[src/rtl/frame_sequencer.sv]
// Frame sequencer: numbers gray-buffer writes, steps the Sobel window over interior pixels, holds frame_done until disp_ack.
// Latency: pix_valid -> gray_we 1 cycle; sobel_ready -> out_we 1 cycle; last pixel -> first sobel_start 2 cycles.
// Backpressure: none on pixels (one per cycle accepted); windows advance only on sobel_ready; SEQ_TIMEOUT_EN adds a stall abort.
module frame_sequencer #(
    parameter logic [23:0] TIMEOUT_CYCLES = 24'd1_000_000
) (
    input  logic        clk,
    input  logic        reset,
    input  logic        hdr_valid,
    input  logic [15:0] height,
    input  logic [15:0] width,
    input  logic        pix_valid,
    output logic        gray_we,
    output logic [31:0] gray_addr,
    output logic        sobel_start,
    output logic [15:0] read_H,
    output logic [15:0] read_W,
    input  logic        sobel_ready,
    output logic        out_we,
    output logic [31:0] out_addr,
    output logic        frame_done,
    input  logic        disp_ack,
    output logic        busy,
    output logic [1:0]  state,
    output logic        err
);

    typedef enum logic [1:0] {
        S_IDLE   = 2'd0,
        S_LOAD   = 2'd1,
        S_FILTER = 2'd2,
        S_DONE   = 2'd3
    } state_t;

    state_t      r_state;
    state_t      w_state_nxt;

    logic [15:0] r_h;
    logic [15:0] r_w;
    logic [31:0] r_total;
    logic [31:0] r_count;
    logic        r_gray_we;
    logic [31:0] r_gray_addr;
    logic        r_sobel_start;
    logic [15:0] r_read_h;
    logic [15:0] r_read_w;
    logic [31:0] r_win_addr;   // linear address of the current window centre
    logic        r_out_we;
    logic [31:0] r_out_addr;   // address presented with out_we (lags r_win_addr by one write)
    logic        r_frame_done;
    logic        r_err;

    logic        w_hdr_acc;
    logic        w_hdr_ok;
    logic        w_pix_acc;
    logic        w_load_end;
    logic        w_rdy_acc;
    logic        w_last_win;
    logic        w_timeout;

    assign w_hdr_acc  = (r_state == S_IDLE) && hdr_valid;
    assign w_hdr_ok   = (height >= 16'd3) && (width >= 16'd3);
    // Pixels beyond the registered total are dropped so the count never overruns.
    assign w_pix_acc  = (r_state == S_LOAD) && pix_valid && (r_count != r_total);
    // Leave LOAD one cycle after the final write has been issued.
    assign w_load_end = (r_state == S_LOAD) && (r_count == r_total);
    // A ready in the sobel_start cycle belongs to the previous window and is discarded.
    assign w_rdy_acc  = (r_state == S_FILTER) && sobel_ready && !r_sobel_start;
    assign w_last_win = (r_read_h == r_h - 16'd2) && (r_read_w == r_w - 16'd2);

`ifdef SEQ_TIMEOUT_EN
    logic [23:0] r_tmo;
`else
    logic        w_unused_tmo;
    assign w_unused_tmo = ^TIMEOUT_CYCLES;
`endif

    // Next-state decode, with the stall abort overriding normal progress.
    always_comb begin
        w_state_nxt = r_state;
        w_timeout   = 1'b0;
        case (r_state)
            S_IDLE:   if (w_hdr_acc && w_hdr_ok) w_state_nxt = S_LOAD;
            S_LOAD:   if (w_load_end)            w_state_nxt = S_FILTER;
            S_FILTER: if (w_rdy_acc && w_last_win) w_state_nxt = S_DONE;
            S_DONE:   if (disp_ack)              w_state_nxt = S_IDLE;
            default:  w_state_nxt = S_IDLE;
        endcase
`ifdef SEQ_TIMEOUT_EN
        if (((r_state == S_LOAD) || (r_state == S_FILTER)) && (w_state_nxt == r_state) &&
            !w_pix_acc && !w_rdy_acc && (r_tmo == TIMEOUT_CYCLES - 24'd1)) begin
            w_timeout   = 1'b1;
            w_state_nxt = S_IDLE;
        end
`endif
    end

    // State register.
    always_ff @(posedge clk) begin
        if (reset) r_state <= S_IDLE;
        else       r_state <= w_state_nxt;
    end

`ifdef SEQ_TIMEOUT_EN
    // Stall counter: restarts on state entry and on every accepted pixel or Sobel result.
    always_ff @(posedge clk) begin
        if (reset) begin
            r_tmo <= 24'd0;
        end else if ((w_state_nxt != r_state) || w_pix_acc || w_rdy_acc ||
                     !((r_state == S_LOAD) || (r_state == S_FILTER))) begin
            r_tmo <= 24'd0;
        end else begin
            r_tmo <= r_tmo + 24'd1;
        end
    end
`endif

    // Datapath: header capture, gray addressing, window walk and output strobes.
    always_ff @(posedge clk) begin
        if (reset) begin
            r_h           <= 16'd0;
            r_w           <= 16'd0;
            r_total       <= 32'd0;
            r_count       <= 32'd0;
            r_gray_we     <= 1'b0;
            r_gray_addr   <= 32'd0;
            r_sobel_start <= 1'b0;
            r_read_h      <= 16'd0;
            r_read_w      <= 16'd0;
            r_win_addr    <= 32'd0;
            r_out_we      <= 1'b0;
            r_out_addr    <= 32'd0;
            r_frame_done  <= 1'b0;
            r_err         <= 1'b0;
        end else begin
            r_gray_we     <= 1'b0;
            r_out_we      <= 1'b0;
            r_sobel_start <= 1'b0;
            if (w_timeout) begin
                r_count      <= 32'd0;
                r_gray_addr  <= 32'd0;
                r_read_h     <= 16'd0;
                r_read_w     <= 16'd0;
                r_win_addr   <= 32'd0;
                r_out_addr   <= 32'd0;
                r_frame_done <= 1'b0;
                r_err        <= 1'b1;
            end else begin
                case (r_state)
                    S_IDLE: begin
                        if (w_hdr_acc) begin
                            r_h <= height;
                            r_w <= width;
                            if (w_hdr_ok) begin
                                r_err   <= 1'b0;
                                r_total <= 32'(height) * 32'(width);
                                r_count <= 32'd0;
                            end else begin
                                r_err <= 1'b1;
                            end
                        end
                    end
                    S_LOAD: begin
                        if (w_pix_acc) begin
                            r_gray_we   <= 1'b1;
                            r_gray_addr <= r_count;
                            r_count     <= r_count + 32'd1;
                        end
                        if (w_load_end) begin
                            r_read_h      <= 16'd1;
                            r_read_w      <= 16'd1;
                            r_win_addr    <= {16'd0, r_w} + 32'd1;
                            r_out_addr    <= {16'd0, r_w} + 32'd1;
                            r_sobel_start <= 1'b1;
                        end
                    end
                    S_FILTER: begin
                        if (w_rdy_acc) begin
                            r_out_we   <= 1'b1;
                            r_out_addr <= r_win_addr;
                            if (w_last_win) begin
                                r_frame_done <= 1'b1;
                            end else begin
                                r_sobel_start <= 1'b1;
                                if (r_read_w < r_w - 16'd2) begin
                                    r_read_w   <= r_read_w + 16'd1;
                                    r_win_addr <= r_win_addr + 32'd1;
                                end else begin
                                    // Skip the right border of this row and the left border of the next.
                                    r_read_w   <= 16'd1;
                                    r_read_h   <= r_read_h + 16'd1;
                                    r_win_addr <= r_win_addr + 32'd3;
                                end
                            end
                        end
                    end
                    S_DONE: begin
                        if (disp_ack) r_frame_done <= 1'b0;
                    end
                    default: ;
                endcase
            end
        end
    end

    assign gray_we     = r_gray_we;
    assign gray_addr   = r_gray_addr;
    assign sobel_start = r_sobel_start;
    assign read_H      = r_read_h;
    assign read_W      = r_read_w;
    assign out_we      = r_out_we;
    assign out_addr    = r_out_addr;
    assign frame_done  = r_frame_done;
    assign busy        = (r_state != S_IDLE);
    assign state       = r_state;
    assign err         = r_err;

endmodule

[config.mk]
export PLATFORM = ihp-sg13g2
export DESIGN_NAME = frame_sequencer
export DESIGN_NICKNAME = d
export VERILOG_FILES = /design/src/rtl/frame_sequencer.sv
export SDC_FILE = /design/constraint.sdc
export NUM_CORES = 1
export LEC_CHECK = 0
export ABC_AREA = 0
export BUFFER_PORTS_ARGS = -buffer_cell sg13g2_buf_2
export CORE_ASPECT_RATIO = 1.1
export CORE_MARGIN = 24
export CORE_UTILIZATION = 50
export CTS_CLUSTER_SIZE = 6
export DETAILED_ROUTE_END_ITERATION = 7
export PLACE_DENSITY_LB_ADDON = 0.12
export SETUP_SLACK_MARGIN = 0.15
export SLEW_MARGIN = 25
export SYNTH_ARGS = -nofsm -noshare
export SYNTH_HDL_FRONTEND = slang
export SYNTH_SLANG_ARGS = --single-unit
[constraint.sdc]
create_clock -name clk -period 7.9 [get_ports clk]
set_input_delay 0.79 -clock clk [delete_from_list [all_inputs] [get_ports clk]]
set_output_delay 0.79 -clock clk [all_outputs]
set_load 0.01 [all_outputs]
# After elaboration in Yosys (flattened, before gate mapping)
# Cells that the tools add are included.
[classes] muxes=36 eq_ne=18 addsub=8 bitwise_logic=2 reduce_logical=27 magnitude_cmp=3 n_mul=1
[op_table] operator="2-to-1 mux 32 bit" n=8
[op_table] operator="case mux 32 bit (2 select lines)" n=3
[op_table] operator="2-to-1 mux 16 bit" n=7
[op_table] operator="adder 32 x 1 -> 32 bit (second input constant)" n=2
[op_table] operator="case mux 16 bit (2 select lines)" n=2
[op_table] operator="adder 16 x 1 -> 16 bit (second input constant)" n=2
[op_table] operator="adder 32 x 2 -> 32 bit (second input constant)" n=1
[op_table] operator="equality test 16 bit" n=2
[op_table] operator="equality test 32 bit" n=1
[op_table] operator=">= comparator 16 x 2 -> 1 bit (second input constant)" n=2
[op_table] operator="multiplier 16 x 16 -> 32 bit" n=1
[op_table] operator="!= test 32 bit" n=1
[op_table] operator="subtractor 16 x 2 -> 16 bit (second input constant)" n=2
[op_table] operator="!= test 2 bit (second input constant)" n=9
[op_table] operator="adder 16 x 1 -> 17 bit (second input constant)" n=1
[op_table] operator="less-than comparator 16 bit" n=1
[op_table] operator="AND reduction 4 bit" n=4
[op_table] operator="logical AND 1 bit" n=10
[op_table] operator="2-to-1 mux 1 bit" n=9
[op_table] operator="2-to-1 mux 2 bit" n=4
[op_table] operator="case mux 2 bit (4 select lines)" n=1
[op_table] operator="nonzero test 2 bit" n=4
[op_table] operator="AND reduction 3 bit" n=2
[op_table] operator="AND reduction 5 bit" n=1
[op_table] operator="9 further kinds" n=15
[word_totals] output_inout_bits=104 elab_cells=110 input_bits=38 regBits=231

# Depth between registers and ports, before layout
# Gate-level depths: netlist of the first run.
[logic_depth] depth_word=6 mapped_depth=36

# Worst setup path after synthesis of the first run
# Ideal clock, no wire load.
[synth_timing] path_kind="input-to-reg" start="input height[1]" end="register r_total[29]" path_slack_ns=3.453 setup_ns=0.124 t_required_ns=7.776 cell_stages=32 arrival_time_ns=4.322 path_cell_list="buf_8 and2_1 buf_4 and3_1 buf_2 xnor2_1 xnor2_1 xnor2_1 xnor2_1 xnor2_1 xor2_1 buf_2 mux2_1 o21ai_1 nand2_1 a221oi_1 or2_1 nand4_1 buf_4 nand3_1 buf_4 a21oi_2 o21ai_1 a221oi_1 or3_1 a22oi_1 a21o_2 nand4_1 nand4_1 a21oi_2 nand2b_1 a21oi_2"
[synth_between] elab_chain_len=3 elab_cells_between_ends=4
[synth_rtl] item="start: declaration" line_no="10" rtl="input logic [15:0] height,"
[synth_rtl] item="parallel branches: the longest is 3 deep, another holds multiplier 16 x 16 -> 32 bit"
[synth_rtl] item="end signal: assignment" line_no="156" rtl="r_total <= 32'(height) * 32'(width);"
[synth_rtl] item="end: declaration" line_no="40" rtl="logic [31:0] r_total;"
# Parallel ways; which one is timed is not known.
# A chain may end at the register's enable or synchronous reset.

# Worst setup path after layout of the first run
[layout_timing] start="input height[2]" end="register r_total[27]"
# The elaborated chain is that of the path after synthesis.

==> results of run 1 <==
==> metal layers <==
layer / GRT usage / wire length, um / vias to the layer above
Metal3: 0.155 / 41100 / 705
Metal2: 0.250 / 49400 / 10700
Metal5: 0 / 15 / -
Metal4: 0.00403 / 4150 / 4
Metal1: - / - / 12400
==> layout by cell type, fill, tap and decap left out, types with 61 or more instances in the layout <==
cell,n
dfrbpq_1,231
nor3_1,67
nor2_1,317
buf_1,219
o21ai_1,272
buf_2,141
a21oi_1,277
inv_1,101
nand2_1,629
xor2_1,163
xnor2_1,419
nand3_1,109
a22oi_1,76
a21o_1,61
or2_1,72
tiehi,231
and2_1,100
nand4_1,67
==> registers in the layout, summed over array words and instances, names as in the netlist, 32 cells and up <==
| register | cells |
|---|---|
| r_count | 32 |
| gray_addr | 32 |
| out_addr | 32 |
| r_win_addr | 32 |
| r_total | 32 |
==> power groups by stage <==
stage / clock [mW] / sequential [mW] / combinational, mW
detailed placement: 0 / 1.71 / 3.32
CTS: 1.32 / 1.70 / 3.34
global placement: 0 / 1.71 / 3.21
finish: 1.30 / 1.70 / 3.33
global route: 1.36 / 1.70 / 3.73
floorplan: 0 / 1.70 / 2.80
==> final cells by class <==
type	count	area, um^2
clock buffer	50	2250
fill	5253	40200
inverter	101	550
multi-input combinational	2917	29300
sequential	231	11300
tie	231	1680
timing repair buffer	360	2870
==> per-stage QoR <==
step	util	power [mW]	instances
final	0.544	6.33	3890
after global routing	0.544	6.80	3890
after CTS	0.544	6.36	3890
after detailed placement	0.519	5.03	3840
after global placement	0.519	4.92	3840
after floorplan	-	4.50	3882
==> kinds of logic after synthesis <==
logic type                Yosys count
AOI/OAI and AO/OA                 742
xor gates and xnor gates          582
buffers and inverters             503
DFF                               231
muxes                              30
other                               1
and+or+nand+nor                  1563
==> critical path: cells and delay by family <==
kind | cells | cell delay [ns]
XOR/XNOR | 5 | 0.71
AO/OA/AOI/OAI | 9 | 1.53
buffers and inverters | 4 | 0.61
AND/OR/NAND/NOR | 12 | 1.87
==> worst max-delay path by stage <==
stage               from           to  slack [ns]  cells past startpoint
2_1_floorplan  height[1]  r_total[29]        3.45                     32
5_1_grt        height[2]  r_total[31]        2.04                     30
4_1_cts        height[2]  r_total[29]        2.59                     30
6_report       height[2]  r_total[27]        2.51                     30
3_5_place_dp   height[2]  r_total[27]        2.28                     30
3_3_place_gp   height[3]  r_total[31]        2.54                     29
==> flow_metrics.tcl, run 1 <==
set metrics [dict create \
    final_nets 3928 \
    cts_tree "done" \
    synth-main-ff-cell "dfrbpq_1" \
    grt_pass1_vias 23000 \
    drtAntennaViolNets 0 \
    hp-start "out_addr[30]" \
    crit_required_ns 8.04 \
    syn_to_final_growth_pct 7.37 \
    cts_setup_buffers 0 \
    grt_overflow 0 \
    slew_violations 0 \
    fin_ws_ns 2.51 \
    crit_type "input port to flop" \
    synth_compound_area_frac 0.165 \
    avgRoutedWirePerCell_um 24.3 \
    cp-start-kind "input port" \
    cp-end-kind "flop" \
    clk_pin_slew_ns 0.02 \
    port_buffers 141 \
    power_density_mw_per_mm2 132 \
    cts_hold_buf 0 \
    cts_buffers 48 \
    worst_r2r_path_depth 24 \
    setup_viol 0 \
    syn_area_mm2 0.0447 \
    hold_end "out_addr[30]" \
    dieHeight_um 362 \
    grt_pass1_wl_um 149000 \
    ys_types 38 \
    synth.area.mux_share 0.0123 \
    synth-xor-area-share 0.189 \
    p_int_mw 3.92 \
    crit_fanout 7 \
    skew_ns 0.00505 \
    netlist_top_cells_area "dfrbpq_1 (25%), xnor2_1 (14%), nand2_1 (10%)" \
    synth-seq-cells 231 \
    hp-class "flop to flop" \
    fin_hold_ws_ns 0.288 \
    die-area_mm2 0.120 \
    worst_ep_arrival_time_ns 5.53 \
    viasPerCell 6.13 \
    post-synth-top-count-cell "nand2_1" \
    hold_viol_final 0 \
    clkPwrFrac 0.206 \
    synth_comb_area_leader "simple AND/OR/NAND/NOR gates" \
    cp_slowest_stage_delay_ns 0.40 \
    drv_cap 0 \
    syn_avg_cell_area_um2 12.2 \
    n_tap_cell 0 \
    synthCells 3652 \
    post-route-drc-count 0 \
    reg2reg_to "r_win_addr[20]" \
    htreeDepth 3 \
    synth-simple-area-share 0.290 \
    fin_crit_sh 0.683 \
    cts_root_buffer "buf_16" \
    hpwlAfterDp_um 78600 \
    gp_congestion 0.525 \
    leakage_nw 2700 \
    yosys_warnings 1 \
    rsz0062_at_grt "no" \
    vdd_ir_drop_max_uv 7250 \
    cts-resized-gates 0 \
    relSlewSlack 0.816 \
    start_util 0.507 \
    slowest_stage "a221oi_1" \
    insertion_delay_ns 0.26 \
    via_count 23900 \
    design_area_mm2 0.0480 \
    firstDrtPassIters 5 \
    r2r_start "r_w[2]" \
    fanout_violations 0 \
    synth_top_cell_by_area "dfrbpq_1" \
    power_switching_mw 2.41 \
    antenna_found_initial 0 \
    grt_start_max_net_pins 9 \
    switching_share 0.381 \
    row_count 82 \
    pwr-share-seq 0.268 \
    finalWirelength_um 94700 \
    n_antenna_cell 0 \
    cts_buffer_depth 3 \
    tightest_slew_ns 0.460 \
    fmax_mhz 185 \
    cts_sinks 231 \
    grt.total_usage 0.100 \
    drt_iter0_drc 1484 \
    drive_above_1_share 0.0542 \
    yosysSeqAreaShare 0.253 \
    yosysTopAreaCellShare 0.253 \
    regToRegSetupSlack_ns 3.63 \
    combPwrFrac 0.526 \
    holdPathStages 2 \
    num_io_pins 142 \
    die_w_um 333 \
    core_mm2 0.0882 \
    fin_setup_tns_ns 0 \
    postPlaceCellArea_mm2 0.0458 \
    dp_slack_ns 2.28 \
    synthTopCellsByCount "nand2_1 (629), xnor2_1 (419), nor2_1 (317)" \
    status "completed" \
    min_period_ns 5.39 \
]
No activity file was read; power rests on OpenSTA's default activity.
==> run 2, diff against run 1 <==
--- a/config.mk
+++ b/config.mk
@@ -5,7 +5,7 @@
 export SDC_FILE = /design/constraint.sdc
 export NUM_CORES = 1
 export LEC_CHECK = 0
-export ABC_AREA = 0
+export ABC_AREA = 1
 export BUFFER_PORTS_ARGS = -buffer_cell sg13g2_buf_2
 export CORE_ASPECT_RATIO = 1.1
 export CORE_MARGIN = 24
==> constraint.sdc (replaced) <==
create_clock -name clk -period 5.5 [get_ports clk]
set_input_delay 0.55 -clock clk [delete_from_list [all_inputs] [get_ports clk]]
set_output_delay 0.55 -clock clk [all_outputs]
set_load 0.01 [all_outputs]
==> run 2 against run 1 <==
  * First-iteration DRC count shrank 27%
  * Critical endpoint is now r_win_addr[27]
  * Worst setup slack lost 1.6 ns
  * Largest cell class unchanged
  * Largest power group unchanged
  * Cell area shrank 8.4%
  * Global-route usage shrank 0.14 points
  * Sequential cell count is the same
==> flow_metrics.tcl, run 2 <==
set metrics [dict create \
    via_count 21000 \
    hpwlAfterDp_um 69700 \
    htreeDepth 3 \
    yosys_warnings 1 \
    drv_cap 0 \
    yosysSeqAreaShare 0.289 \
    drtAntennaViolNets 0 \
    skew_ns 0.00807 \
    leakage_nw 2260 \
    cts_sinks 231 \
    port_buffers 141 \
    slowest_stage "nand3b_1" \
    num_io_pins 142 \
    cts_hold_buf 0 \
    regArea_mm2 0.0113 \
    setup_viol 0 \
    fin_setup_tns_ns 0 \
    cp-start-kind "flop" \
    rsz0062_at_grt "no" \
    crit_start "r_w[1]" \
    pwr-share-seq 0.304 \
    finalWirelength_um 82600 \
    final_nets 3766 \
    ys_types 35 \
    cp_slowest_stage_delay_ns 0.23 \
    post-route-drc-count 0 \
    antenna_found_initial 0 \
    synth-main-ff-cell "dfrbpq_1" \
    mostFrequentLayoutCells "nand2_1 (610), inv_1 (405), nor2_1 (347), a21oi_1 (272), xnor2_1 (238)" \
    core_mm2 0.0777 \
    die-area_mm2 0.108 \
    combPwrFrac 0.494 \
    die_w_um 315 \
    cts_buffers 48 \
    highest_layer "Metal5" \
    power_switching_mw 3.32 \
    start_util 0.504 \
    clk_pin_slew_ns 0.02 \
    row_count 77 \
    layout_commonest_cell "nand2_1" \
    cts_root_buffer "buf_16" \
    status "completed" \
    post-synth-top-count-cell "nand2_1" \
    cts_tree "done" \
    placed_cells 3678 \
    grt_pass1_wl_um 130000 \
    cp-end-kind "flop" \
    cts_buffer_depth 3 \
    clkPwrFrac 0.203 \
    fin_crit_sh 0.830 \
    instances_no_fill 3729 \
    worst_ep_arrival_time_ns 4.70 \
    wl_metal2_um 42700 \
    hold_viol_final 0 \
    power_density_mw_per_mm2 209 \
    tightest_slew_ns 0.421 \
    synth_top_cell_by_area "dfrbpq_1" \
    syn_to_final_growth_pct 12.3 \
    drt_iter0_drc 1082 \
    insertion_delay_ns 0.27 \
    r2r_start "r_w[1]" \
    synth-seq-cells 231 \
    metal4_length_um 3880 \
    gp_congestion 0.484 \
    relSlewSlack 0.832 \
    hp-class "flop to flop" \
    multiInputGateArea_mm2 0.0241 \
    slew_violations 0 \
    cts_setup_buffers 0 \
    crit_required_ns 5.63 \
    cts-resized-gates 0 \
    route.metal3.wl_um 36000 \
    drive_above_1_share 0.0630 \
    worst_r2r_path_depth 33 \
    grt.total_usage 0.0986 \
    grt_start_max_net_pins 9 \
    vdd_ir_drop_max_uv 19800 \
    fanout_violations 0 \
    dieHeight_um 342 \
    crit_type "flop to flop" \
    synthTopCellsByCount "nand2_1 (610), inv_1 (404), nor2_1 (347)" \
    cp_common_cell "nand3_1" \
    regToRegSetupSlack_ns 0.93 \
    n_antenna_cell 0 \
    min_period_ns 4.57 \
    grt_pass1_vias 20700 \
    n_tap_cell 0 \
    switching_share 0.361 \
    netlist_top_cells_area "dfrbpq_1 (29%), nand2_1 (11%), xnor2_1 (8.8%)" \
    synthCells 3336 \
    n_fill_cell 4655 \
    endpoint "r_win_addr[27]" \
    fin_hold_ws_ns 0.288 \
    crit_fanout 7 \
    avgRoutedWirePerCell_um 22.1 \
    syn_area_mm2 0.0392 \
    yosysTopAreaCellShare 0.289 \
    fmax_mhz 219 \
    p_int_mw 5.87 \
    firstDrtPassIters 5 \
    reg2reg_to "r_win_addr[27]" \
    viasPerCell 5.63 \
    syn_avg_cell_area_um2 11.7 \
    grt_overflow 0 \
]
-- run 2: worst min-delay path by stage --
stage	from	end	slack, ns	cells past startpoint
after CTS	out_addr[2]	out_addr[2]	0.29	2
after detailed placement	out_addr[2]	out_addr[2]	0.28	2
after global routing	out_addr[2]	out_addr[2]	0.31	2
final	out_addr[2]	out_addr[2]	0.29	2
after floorplan	r_win_addr[21]	r_win_addr[21]	0.27	1
after global placement	out_addr[0]	out_addr[0]	0.28	2
-- run 2: cells by family (layout without fill, tap and decap cells) --
family / Yosys count / count (layout) / synth area share
AND/OR/NAND/NOR: 1520 / 1520 / 0.315
XOR/XNOR: 449 / 449 / 0.166
buffers and inverters: 594 / 757 / 0.0957
other: 1 / 231 / 0.000185
AO/OA/AOI/OAI: 541 / 541 / 0.134
flip-flops: 231 / 231 / 0.289
-- run 2: power groups by stage --
stage	logic, mW	registers (mW)	clock network, mW
global route	5.11	2.81	1.94
CTS	4.55	2.79	1.88
finish	4.54	2.79	1.86
detailed placement	4.54	2.81	0
floorplan	3.71	2.78	0
global placement	4.47	2.80	0
-- run 2: routing by layer --
| layer | GRT usage | vias up |
|---|---|---|
| Metal1 | - | 11300 |
| Metal2 | 0.241 | 9171 |
| Metal3 | 0.157 | 534 |
| Metal4 | 0.00389 | 6 |
| Metal5 | 0 | - |
-- run 2: cell type report --
type | count | area share
multi-input combinational | 2510 | 0.548
sequential | 231 | 0.257
timing repair buffer | 297 | 0.0548
inverter | 409 | 0.0508
clock buffer | 49 | 0.0505
tie | 231 | 0.0381
clock inverter | 2 | 0.000289
-- run 2: per-stage QoR --
stage	total power [mW]	util	instance area, um^2	worst slack (ns)
2_1_floorplan	6.49	-	40900	1.60
3_3_place_gp	7.27	0.537	41700	1.02
3_5_place_dp	7.34	0.537	41700	0.956
4_1_cts	9.22	0.566	44000	0.972
5_1_grt	9.87	0.566	44000	0.476
6_report	9.19	0.566	44000	0.934
-- run 2: critical path, delay by kind of cell, from the launching register on --
family	cells	cell delay [ns]
DFF	1	0.22
buffers and inverters	1	0.06
AOI/OAI and AO/OA	1	0.12
xor gates and xnor gates	2	0.29
and+or+nand+nor	29	3.74
==> run 3, diff against run 2 <==
==> constraint.sdc (replaced) <==
create_clock -name clk -period 4 [get_ports clk]
set_input_delay 0.4 -clock clk [delete_from_list [all_inputs] [get_ports clk]]
set_output_delay 0.4 -clock clk [all_outputs]
set_load 0.01 [all_outputs]
==> run 3 against run 2 <==
  * Clock power grew 39%
  * Clock skew grew 0.00081 ns
  * Sequential share of layout area shrank 1.7 points
  * Critical path depth grew 7
  * Cell area grew 7.0%
  * First-iteration DRC count grew 6.5%
  * Routed wire length grew 3.9%
  * Largest cell class unchanged
  * Die area is the same
  * Utilization grew 4.0 points
  * Hold slack gained 0.0057 ns
  * Fmax grew 16%
  * Register-to-register slack lost 0.86 ns
==> flow_metrics.tcl, run 3 (synthesized netlist as in run 2, its figures left out) <==
set metrics [dict create \
    syn_to_final_growth_pct 20.1 \
    worst_ep_arrival_time_ns 4.06 \
    combPwrFrac 0.525 \
    clkPwrFrac 0.191 \
    finalWirelength_um 85800 \
    n_fill_cell 4420 \
    num_io_pins 142 \
    row_count 77 \
    switching_share 0.363 \
    status "completed" \
    cp_common_cell "nor2_2" \
    core_mm2 0.0777 \
    start_util 0.504 \
    cp_slowest_stage_delay_ns 0.18 \
    cts_tree "done" \
    drtAntennaViolNets 0 \
    avgRoutedWirePerCell_um 21.4 \
    drive_above_1_share 0.0991 \
    htreeDepth 3 \
    vdd_ir_drop_max_uv 15300 \
    firstDrtPassIters 4 \
    hp-class "flop to flop" \
    holdPathStages 2 \
    min_period_ns 3.93 \
    cp-start-kind "flop" \
    hold_viol_final 0 \
    leakage_nw 2130 \
    p_int_mw 8.59 \
    crit_required_ns 4.13 \
    cp-end-kind "flop" \
    n_tap_cell 0 \
    cts_root_buffer "buf_16" \
    insertion_delay_ns 0.27 \
    grt_pass1_wl_um 133000 \
    placed_cells 3855 \
    port_buffers 141 \
    die-area_mm2 0.108 \
    fanout_violations 0 \
    clk_pin_slew_ns 0.02 \
    fin_crit_sh 0.981 \
    hpwlAfterDp_um 70600 \
    power_switching_mw 4.90 \
    slowest_stage "dfrbpq_1" \
    die_w_um 315 \
    slew_violations 0 \
    grt_pass1_vias 21300 \
    worst_r2r_path_depth 40 \
    fin_ws_ns 0.0747 \
    cts_sinks 231 \
    relSlewSlack 0.828 \
    tightest_slew_ns 0.430 \
    fmax_mhz 255 \
    gp_congestion 0.512 \
    instances_no_fill 4007 \
    via_count 22100 \
    final_nets 4045 \
    mostFrequentLayoutCells "nand2_1 (539), inv_1 (400), buf_1 (384), nor2_1 (336), a21oi_1 (258)" \
    rsz0062_at_grt "yes" \
    crit_fanout 4 \
    crit_type "flop to flop" \
    layout_commonest_cell "nand2_1" \
    drv_cap 0 \
    antenna_found_initial 0 \
    grt_overflow 0 \
    post-route-drc-count 0 \
    grt_start_max_net_pins 9 \
    dp_slack_ns -0.000490 \
    cts_buffers 48 \
    n_antenna_cell 0 \
    skew_ns 0.00888 \
    viasPerCell 5.52 \
    drt_iter0_drc 1152 \
    power_density_mw_per_mm2 287 \
    grt.total_usage 0.100 \
    p_total_mw 13.5 \
    pwr-share-seq 0.284 \
    cts_buffer_depth 3 \
    setup_viol 0 \
    dieHeight_um 342 \
]
==> run 3: changes by cell type in the layout (fill, tap and decap cells not counted), moves of 4 or more <==
| cell | change |
|---|---|
| buf_1 | +228 |
| nand2_1 | -71 |
| nand2_2 | +71 |
| buf_8 | +27 |
| buf_4 | +15 |
| a21oi_1 | -14 |
| a21oi_2 | +14 |
| nor2_1 | -11 |
| nor2_2 | +11 |
| buf_2 | +9 |
| inv_1 | -5 |
| nor3_1 | -4 |
| nor3_2 | +4 |
==> run 3: worst max-delay path: cells and delay by family, from the launching register on <==
family / cells / cell delay [ns]
xor gates and xnor gates: 1 / 0.13
buffers and inverters: 9 / 0.63
DFF: 1 / 0.18
and+or+nand+nor: 29 / 2.72
AOI/OAI and AO/OA: 1 / 0.10
==> run 3: cell type report <==
cell class                      count  area [um^2]  share of cell area
Inverter                          409         2250              0.0479
Timing Repair Buffer              576         5020               0.107
Tie cell                          231         1680              0.0356
Multi-Input combinational cell   2510        24500               0.522
Clock buffer                       50         2250              0.0477
Sequential cell                   231        11300               0.240
==> run 3: through the flow <==
stage | instance area, um^2 | hold WS, ns | util | setup TNS (ns)
finish | 47100 | 0.294 | 0.606 | 0
global route | 47100 | 0.292 | 0.606 | -2.51
CTS | 45600 | 0.282 | 0.587 | 0
detailed placement | 43200 | 0.290 | 0.556 | -0.000490
global placement | 43200 | 0.276 | 0.556 | 0
floorplan | 40900 | 0.271 | - | 0
==> run 3: final timing paths <==
check / startpoint / end / slack [ns]
worst max-delay path: r_w[1] / r_win_addr[28] / 0.07
worst min-delay path: out_addr[0] / out_addr[0] / 0.29
worst min register to register: out_addr[0] / out_addr[0] / 0.29
worst max register to register: r_w[1] / r_win_addr[28] / 0.07
==> run 3: layer usage <==
| metal | global-route usage | up-vias | wire length, um |
|---|---|---|---|
| Metal1 | - | 11900 | - |
| Metal2 | 0.248 | 9693 | 46000 |
| Metal3 | 0.159 | 542 | 36300 |
| Metal4 | 0.00318 | 0 | 3550 |
| Metal5 | 0 | - | 0 |
==> run 3: repair_timing <==
item,4_1_cts,5_1_grt
pin swaps,0,142
gates resized for setup,4,171
setup buffers,19,83
setup endpoints to repair,5,66
hold buffers,0,0
==> run 3: power groups by stage <==
stage	logic [mW]	registers [mW]	clock network (mW)
2_1_floorplan	5.10	3.82	0
3_3_place_gp	6.63	3.84	0
3_5_place_dp	6.73	3.85	0
4_1_cts	6.77	3.83	2.60
5_1_grt	7.96	3.86	2.70
6_report	7.08	3.83	2.58
